### src/rtl/right_shift_unit.sv
// Multi-cycle right shifter: moves the operand right by up to 3 bits per clock,
// with zero fill (logical) or fill from the captured sign bit (arithmetic).
module right_shift_unit #(
    parameter int WIDTH = 16
) (
    input  logic             clk,
    input  logic             rst_n,
    input  logic             start,
    input  logic [WIDTH-1:0] operand,
    input  logic [3:0]       amount,
    input  logic             arith,
    output logic [WIDTH-1:0] result,
    output logic             busy,
    output logic             done
);

    typedef enum logic [1:0] {
        IDLE  = 2'd0,
        SHIFT = 2'd1,
        DONE  = 2'd2
    } state_e;

    state_e           state_q, state_d;
    logic [WIDTH-1:0] result_q, result_d;
    logic [3:0]       remaining_q, remaining_d;
    logic             fill_q, fill_d;

    logic [1:0]       step;
    logic [3:0]       remAfter;
    logic [WIDTH-1:0] shifted;
    logic [WIDTH-1:0] fillMask;

    // At most three bit positions retire per cycle; the final step takes the leftover.
    assign step     = (remaining_q >= 4'd3) ? 2'd3 : remaining_q[1:0];
    assign remAfter = remaining_q - {2'b00, step};
    assign shifted  = result_q >> step;
    assign fillMask = ~({WIDTH{1'b1}} >> step);

    always_comb begin
        state_d     = state_q;
        result_d    = result_q;
        remaining_d = remaining_q;
        fill_d      = fill_q;

        case (state_q)
            IDLE: begin
                if (start) begin
                    result_d    = operand;
                    remaining_d = amount;
                    fill_d      = arith & operand[WIDTH-1];
                    state_d     = (amount == 4'd0) ? DONE : SHIFT;
                end
            end
            SHIFT: begin
                // Fill comes from the sign captured at load, not from the moving register.
                result_d    = fill_q ? (shifted | fillMask) : shifted;
                remaining_d = remAfter;
                if (remAfter == 4'd0) begin
                    state_d = DONE;
                end
            end
            DONE: begin
                state_d = IDLE;
            end
            default: begin
                state_d = IDLE;
            end
        endcase
    end

    always_ff @(posedge clk or negedge rst_n) begin
        if (!rst_n) begin
            state_q     <= IDLE;
            result_q    <= '0;
            remaining_q <= '0;
            fill_q      <= 1'b0;
        end else begin
            state_q     <= state_d;
            result_q    <= result_d;
            remaining_q <= remaining_d;
            fill_q      <= fill_d;
        end
    end

    assign result = result_q;
    assign busy   = (state_q != IDLE);
    assign done   = (state_q == DONE);

endmodule

### config.mk
export PLATFORM = ihp-sg13g2
export DESIGN_NAME = right_shift_unit
export DESIGN_NICKNAME = d
export VERILOG_FILES = /design/src/rtl/right_shift_unit.sv
export SDC_FILE = /design/constraint.sdc
export NUM_CORES = 1
export LEC_CHECK = 0
export BUFFER_PORTS_ARGS = -buffer_cell sg13g2_buf_2
export CAP_MARGIN = 10
export CORE_UTILIZATION = 59
export DETAILED_ROUTE_END_ITERATION = 10
export GPL_TIMING_DRIVEN = 0
export HOLD_SLACK_MARGIN = 0.03
export PLACE_DENSITY = 0.95
export SYNTH_ARGS = -nofsm -noshare
export SYNTH_HDL_FRONTEND = slang
export SYNTH_SLANG_ARGS = --single-unit
### constraint.sdc
create_clock -name clk -period 4.3 [get_ports clk]
set_clock_uncertainty 0.2 [all_clocks]
set_input_delay 0.645 -clock clk [delete_from_list [all_inputs] [get_ports clk]]
set_output_delay 0.645 -clock clk [all_outputs]
set_load 0.1 [all_outputs]
==> impl_metrics.json, run 1 <==
{
  "fin_setup_tns_ns": 0,
  "fin_util_pct": 73.7,
  "final_cell_mix": "42 x buf_2, 27 x a21oi_1, 26 x buf_1",
  "metal2_length_um": 3500,
  "yosys_warnings": 1,
  "cts_hold_buf": 0,
  "instances_no_fill": 267,
  "maxCapViolCount": 0,
  "path_clk_slew_ns": 0.05,
  "worst_pin_slew_ns": 0.290,
  "wl_metal3_um": 3130,
  "drcViolationCount": 0,
  "post_dp_cell_area_um2": 3410,
  "ios": 42,
  "fin_nets": 292,
  "max_freq_mhz": 495,
  "p_per_area_nw_per_um2": 453,
  "avgViaCountPerCell": 6.66,
  "setup_viol_count_final": 0,
  "crit_arrival_ns": 1.89,
  "start_util_pct": 61.5,
  "netlist-cell-type-count": 31,
  "critical_path_class": "in -> reg",
  "slew_viol_final": 0,
  "yosysTopAreaCell": "dfrbpq_1",
  "hold_viol": 0,
  "holdPathStages": 1,
  "antenna_found_initial": 0,
  "core_region_area_um2": 4740,
  "grt_pass1_wl_um": 11400,
  "peakVddDrop_v": 0.00372,
  "min_period_over_period_pct": 47.0,
  "htree_levels": 2,
  "cts_buffers": 5,
  "crit_fanout": 8,
  "cts_tree": "built",
  "metal4_length_um": 577,
  "drive_above_1_share_pct": 22.5,
  "dr.pass1.iters": 4,
  "gp_routability_congestion": 0.490,
  "fillers": 211,
  "yosysTopAreaCellShare_pct": 38.7,
  "period_needed_ns": 2.02,
  "grt_max_degree": 9,
  "drv_fanout": 0,
  "yosys_register_bits": 23,
  "grt_usage_pct": 9.43,
  "area_delta_synth_final_pct": 19.9,
  "cts_setup_buffers": 0,
  "multi_input_area_um2": 1520,
  "dp_hpwl_um": 5670,
  "critPathRequiredTime_ns": 4.17,
  "die_area_um2": 11100,
  "detail-route-antenna-nets": 0,
  "stdcell_area_um2": 3490,
  "ys_seq_area_share_pct": 38.7,
  "relSlewSlack_pct": 88.4,
  "grt_pass1_vias": 1769,
  "cts.repair.resized": 0,
  "diodes": 0,
  "min_path_type": "reg -> reg",
  "placed_cells": 261,
  "r2r_cells": 10,
  "wire_per_inst_um": 27.0,
  "rsz0062_at_grt": "false",
  "insertion_delay_ns": 0.20,
  "endpoint_kind": "flip-flop",
  "totalPowerFinal_mw": 1.58,
  "num_tap_cells": 0,
  "first_iter_violations": 175,
  "chipWidth_um": 105,
  "status": "complete, no violations",
  "die_h_um": 105,
  "layout_commonest_cell": "buf_2",
  "synthTopCellsByArea": "dfrbpq_1 39%, a21oi_1 8.4%, o21ai_1 6.9%",
  "ff_latch_area_um2": 1130,
  "synth_nets": 226,
  "synthCells": 202,
  "clkSinkCount": 23,
  "vias": 1779,
  "io_buffers": 40,
  "ctsLongestPathBuffers": 2,
  "rr_startpoint": "remaining_q[1]",
  "wirelength_um": 7220,
  "hold_path_startpoint": "result[0]",
  "cts-root-buf": "buf_4",
  "crit_path_start": "start",
  "gr-total-overflow": 0,
  "power_leakage_nw": 103,
  "syn_area_um2": 2910,
  "rows": 18,
  "avgSynthCellArea_um2": 14.4,
  "worst_setup_path_start_kind": "primary input"
}
[cells in the mapped netlist (all sizes together)]
| master | n |
|---|---|
| mux2 | 7 |
| nand3b | 1 |
| dfrbpq | 23 |
| a21oi | 27 |
| or3 | 2 |
| a22oi | 8 |
| nor4 | 3 |
| or2 | 3 |
| nor2 | 16 |
| nand4 | 1 |
| inv | 15 |
| nand2 | 13 |
| buf | 15 |
| nor3 | 10 |
| nor2b | 6 |
| o21ai | 22 |
| nand2b | 6 |
| nand3 | 6 |
| a221oi | 8 |
| and2 | 3 |
| mux4 | 1 |
| a21o | 6 |
[worst max-delay path, cell delays in order]
cell,delay (ns)
buf_1,0.08
buf_1,0.16
nor2_1,0.10
or2_1,0.08
buf_1,0.12
buf_1,0.21
buf_1,0.15
buf_1,0.20
nand2_1,0.09
o21ai_1,0.05
[sequential cells by signal (all words and copies together), names as in the netlist]
name / flops
result: 16
remaining_q: 4
state_q: 2
fill_q: 1
[stage by stage]
| stage | hold WS (ns) | setup slack (ns) |
|---|---|---|
| 6_report | 0.111 | 2.28 |
| 4_1_cts | 0.117 | 2.32 |
| 3_3_place_gp | 0.0982 | 2.40 |
| 3_5_place_dp | 0.104 | 2.13 |
| 5_1_grt | 0.127 | 2.17 |
| 2_1_floorplan | 0.0931 | 2.41 |
[logic make-up after synthesis]
kind of cell    after synthesis  synth area share (%)
compound gates               71                  24.9
buf+inv                      30                  9.10
flops                        23                  38.7
mux                           8                  5.74
simple gates                 70                  21.6
[layout make-up]
class | count | area share [%]
multi-input combinational | 149 | 43.5
sequential | 23 | 32.3
timing repair buffer | 59 | 14.4
buffer | 15 | 5.25
inverter | 15 | 2.34
clock buffer | 5 | 2.08
clock inverter | 1 | 0.156
[routing by layer]
metal / part of all wire, % / vias to the layer above / global-route usage, %
Metal5: 0.19 / - / 0
Metal4: 8.0 / 2 / 0.356
Metal3: 43 / 96 / 14.0
Metal2: 48 / 809 / 24.8
Metal1: - / 872 / -
[final timing paths]
path	endpoint	slack, ns
setup / recovery	remaining_q[0]	2.28
hold reg to reg	result[0]	0.11
hold / removal	result[0]	0.11
setup reg to reg	result[1]	2.31
max in group asynchronous	result[13]	2.98
min in group asynchronous	result[14]	0.60
[power breakdown]
part	switching [mW]	internal, mW	total [mW]
logic	0.643	0.317	0.960
registers	0.0788	0.446	0.525
clock network	0.0503	0.0437	0.0941
total	0.772	0.807	1.58
Note: power is estimated with default switching activity, not from simulation.
==> inputs of run 2 (changes only) <==
Settings changed: CORE_UTILIZATION 59 to 50, PLACE_DENSITY 0.95 to 0.9.
Clock period 4.3 ns to 1.8 ns, I/O delays scaled along.
==> impl_metrics.json, run 2 (same netlist as run 1, synthesis figures left out) <==
{
  "fin_nets": 297,
  "wirelength_um": 7420,
  "crit_arrival_ns": 1.55,
  "setup_slack_ns": 0.125,
  "ctsLongestPathBuffers": 2,
  "chipWidth_um": 111,
  "dp_hpwl_um": 5810,
  "core_region_area_um2": 5450,
  "min_path_type": "in -> reg",
  "pre_cts_ws_ns": -0.120,
  "slew_viol_final": 0,
  "vias": 1860,
  "min_period_over_period_pct": 93.0,
  "wire_per_inst_um": 27.3,
  "grt_max_degree": 9,
  "antenna_found_initial": 0,
  "area_delta_synth_final_pct": 21.5,
  "start_util_pct": 53.4,
  "totalPowerFinal_mw": 3.80,
  "crit_fanout": 8,
  "drv_fanout": 0,
  "htree_levels": 2,
  "setup_viol_count_final": 0,
  "grt_pass1_wl_um": 11700,
  "rows": 19,
  "num_tap_cells": 0,
  "status": "complete, no violations",
  "worst_setup_path_start_kind": "flip-flop",
  "die_area_um2": 12400,
  "layout_commonest_cell": "buf_2",
  "p_per_area_nw_per_um2": 1080,
  "fin_util_pct": 64.9,
  "maxCapViolCount": 0,
  "max_freq_mhz": 597,
  "cts-root-buf": "buf_4",
  "fin_setup_tns_ns": 0,
  "critical_path_class": "reg -> reg",
  "gr-total-overflow": 0,
  "first_iter_violations": 176,
  "hold_slack_ns": 0.0399,
  "final_cell_mix": "44 x buf_2, 28 x buf_1, 27 x a21oi_1",
  "rsz0062_at_grt": "false",
  "largest_register_ffs": 16,
  "period_needed_ns": 1.67,
  "grt_usage_pct": 8.54,
  "clkSinkCount": 23,
  "relSlewSlack_pct": 87.5,
  "grt_pass1_vias": 1758,
  "io_buffers": 40,
  "diodes": 0,
  "insertion_delay_ns": 0.20,
  "critPathRequiredTime_ns": 1.67,
  "cts_tree": "built",
  "dr.pass1.iters": 4,
  "fillers": 284,
  "path_clk_slew_ns": 0.05,
  "gp_routability_congestion": 0.477,
  "drcViolationCount": 0,
  "endpoint_kind": "flip-flop",
  "hold_viol": 0,
  "ios": 42,
  "detail-route-antenna-nets": 0,
  "die_h_um": 111,
  "peakVddDrop_v": 0.00785,
  "worst_pin_slew_ns": 0.312,
  "avgViaCountPerCell": 6.84,
  "cts_buffers": 5,
  "drive_above_1_share_pct": 23.2,
  "power_leakage_nw": 139
}
[run 2: cell count changes in the layout (fill, tap and decap cells not counted), sizes merged]
cell,delta
buf,+5
[run 2: cell type report]
cell class	count	area [µm²]	share of cell area (%)
Sequential cell	23	1130	31.9
Buffer	15	183	5.18
Multi-Input combinational cell	149	1520	42.9
Clock inverter	1	5.44	0.154
Inverter	15	81.6	2.31
Clock buffer	5	72.6	2.05
Timing Repair Buffer	64	548	15.5
[run 2: path summary, 6_finish.rpt]
check	from	endpoint	slack [ns]	depth (start not counted)
worst max-delay path	remaining_q[3]	result[1]	0.13	7
worst min-delay path	arith	fill_q	0.04	3
worst max register to register	remaining_q[3]	result[1]	0.13	7
worst min register to register	result[0]	result[0]	0.12	1
max in group asynchronous	rst_n	result[0]	0.91	3
min in group asynchronous	rst_n	result[8]	0.17	2
[run 2: layer usage]
layer | global-route usage (%) | wire length, µm
Metal5 | 0 | 64
Metal4 | 0.194 | 880
Metal3 | 12.9 | 3150
Metal2 | 22.2 | 3330
[run 2: worst max-delay path: stages (launching register included)]
cell	delay [ns]
dfrbpq_1	0.25
or2_2	0.16
buf_4	0.08
buf_1	0.16
nor3_1	0.29
a221oi_1	0.15
a221oi_1	0.16
a21o_1	0.10
[run 2: metrics by stage]
step | cell area [µm²] | instances
5_1_grt | 3540 | 272
4_1_cts | 3500 | 268
3_3_place_gp | 3270 | 242
2_1_floorplan | 2910 | 202
3_5_place_dp | 3410 | 261
6_report | 3540 | 272
[run 2: repair_timing]
action	4_1_cts	5_1_grt
endpoints found under the setup margin	6	6
hold buffers	0	0
setup buffers	1	4
resized for setup	2	2
pin swaps	1	1
[run 2: power breakdown]
group | internal [mW] | switching, mW
sequential | 1.07 | 0.190
combinational | 0.781 | 1.54
clock | 0.104 | 0.119
==> inputs of run 3 (changes only) <==
Settings changed: ABC_AREA from default to 1, CORE_MARGIN from default to 24.
==> impl_metrics.json, run 3 <==
{
  "status": "complete, no violations",
  "critPathRequiredTime_ns": 1.68,
  "syn_area_um2": 2960,
  "endpoint_kind": "flip-flop",
  "gp_routability_congestion": 0.525,
  "setup_slack_ns": 0.254,
  "insertion_delay_ns": 0.20,
  "rows": 19,
  "wire_per_inst_um": 21.4,
  "chipWidth_um": 125,
  "avgSynthCellArea_um2": 11.7,
  "cts_tree": "built",
  "grt_pass1_wl_um": 10800,
  "netlist-cell-type-count": 22,
  "grt_pass1_vias": 1786,
  "fin_nets": 340,
  "ios": 42,
  "grt_max_degree": 9,
  "gr-total-overflow": 0,
  "crit_arrival_ns": 1.43,
  "comb_power_share_pct": 59.1,
  "cts_setup_buffers": 0,
  "critical-path-max-stage-delay_ns": 0.24,
  "avgViaCountPerCell": 5.59,
  "synthTopCellsByArea": "dfrbpq_1 38%, nand2_1 25%, nand3_1 8.6%",
  "antenna_found_initial": 0,
  "pre_cts_ws_ns": 0.269,
  "first_iter_violations": 118,
  "min_path_type": "in -> reg",
  "synth_most_common_cell": "nand2_1",
  "cts_buffers": 5,
  "wirelength_um": 6740,
  "cts.repair.resized": 0,
  "slew_viol_final": 0,
  "io_buffers": 41,
  "area_delta_synth_final_pct": 19.2,
  "synth_nets": 277,
  "clkPwrFrac_pct": 6.4,
  "clkSinkCount": 23,
  "layout_commonest_cell": "nand2_1",
  "crit_fanout": 8,
  "largest_register_ffs": 16,
  "synthTopCellsByCount": "101 x nand2_1, 30 x inv_1, 28 x nand3_1, 23 x dfrbpq_1, 17 x nor2_1",
  "htree_levels": 2,
  "num_tap_cells": 0,
  "rsz0062_at_grt": "false",
  "detail-route-antenna-nets": 0,
  "vias": 1760,
  "diodes": 0,
  "cts-root-buf": "buf_4",
  "die_h_um": 125,
  "setup_viol_count_final": 0,
  "power_leakage_nw": 137,
  "fin_setup_tns_ns": 0,
  "drive_above_1_share_pct": 21.0,
  "path_clk_slew_ns": 0.05,
  "core_region_area_um2": 5520,
  "period_needed_ns": 1.55,
  "min_period_over_period_pct": 85.9,
  "sw_frac_of_total_pct": 50.4,
  "yosysTopAreaCellShare_pct": 38.1,
  "synth_ff_type": "dfrbpq_1",
  "dp_hpwl_um": 5530,
  "grt_usage_pct": 6.07,
  "hold_viol": 0,
  "final_cell_mix": "101 x nand2_1, 44 x buf_2, 31 x inv_1",
  "ctsLongestPathBuffers": 2,
  "p_per_area_nw_per_um2": 996,
  "peakVddDrop_v": 0.0151,
  "die_area_um2": 15600,
  "yosysTopAreaCell": "dfrbpq_1",
  "critical_path_class": "reg -> reg",
  "worst_setup_path_start_kind": "flip-flop",
  "synthCells": 253,
  "ys_seq_area_share_pct": 38.1,
  "worst_pin_slew_ns": 0.434,
  "drcViolationCount": 0,
  "maxCapViolCount": 0,
  "cp_slowest_cell": "dfrbpq_1",
  "start_util_pct": 53.6,
  "yosys_warnings": 1,
  "dr.pass1.iters": 4,
  "relSlewSlack_pct": 82.7,
  "pwr-share-seq_pct": 34.5,
  "drv_fanout": 0,
  "max_freq_mhz": 647,
  "path_cells": "nand2_2, buf_4, buf_1, buf_4, buf_1, o21ai_1, nand3_1, nand2_1",
  "yosys_register_bits": 23,
  "path_buf_inv": 4,
  "p_sw_mw": 1.77,
  "cp_top_family": "buffers and inverters",
  "p_int_mw": 1.74
}
-- run 3: changes by cell type after synthesis, moves of 5 or more --
cell / before / now
nand3_1: 6 / 28
nand2_1: 12 / 101
a21o_1: 6 / 1
a22oi_1: 8 / 2
buf_1: 7 / 1
a21oi_1: 27 / 5
mux2_1: 6 / 0
o21ai_1: 22 / 15
nor3_1: 8 / 2
inv_1: 15 / 30
a221oi_1: 8 / 0
-- run 3: final cells by class --
type	instances	area [µm²]
Buffer	9	107
Multi-Input combinational cell	189	1550
Clock inverter	1	5.44
Fill cell	331	1990
Inverter	32	178
Clock buffer	5	72.6
Timing Repair Buffer	56	490
Sequential cell	23	1130
-- run 3: path summary, 6_finish.rpt --
check / start / endpoint / slack (ns) / cells past startpoint
max: state_q[0] / result[3] / 0.25 / 8
max in group asynchronous: rst_n / result[11] / 0.87 / 3
min reg2reg: result[0] / result[0] / 0.10 / 2
max reg2reg: state_q[0] / result[3] / 0.25 / 8
min: amount[3] / remaining_q[3] / 0.05 / 3
min in group asynchronous: rst_n / result[5] / 0.20 / 2
-- run 3: cell families after synthesis --
family                 count (synthesis)  synth area share, %
buffers and inverters                 41                 9.63
AO/OA/AOI/OAI                         24                 7.79
flip-flops                            23                 38.1
AND/OR/NAND/NOR                      165                 44.5
-- run 3: power by group through the flow --
stage / clock, mW / sequential (mW) / combinational, mW
after floorplan: 0 / 1.80 / 0.996
after global placement: 0 / 1.22 / 1.98
after detailed placement: 0 / 1.22 / 2.07
after CTS: 0.226 / 1.21 / 2.08
after global routing: 0.249 / 1.24 / 2.25
final: 0.224 / 1.21 / 2.08
-- run 3: routing by layer --
metal	global-route usage, %	up-vias	wire (µm)
Metal1	-	935	-
Metal2	14.7	767	3220
Metal3	9.99	58	3140
Metal4	0.0887	0	385
Metal5	0	-	0
-- run 3: what timing repair did --
action,CTS,global route
setup endpoints to repair,0,0
hold endpoints to repair,0,1
hold buffers,0,1
-- run 3: worst min-delay path, delay by kind of cell --
family        cells  cell delay, ns
buf+inv           1            0.06
simple gates      2            0.09
-- run 3: per-stage QoR --
stage	std cells	total power [mW]	area [µm²]	hold WS, ns	utilization (%)
after floorplan	253	2.79	2960	0.101	-
after global placement	294	3.20	3330	0.0815	60.4
after detailed placement	308	3.29	3430	0.0825	62.2
after CTS	314	3.52	3510	0.0362	63.6
after global routing	315	3.74	3530	0.0339	63.9
final	315	3.51	3530	0.0493	63.9
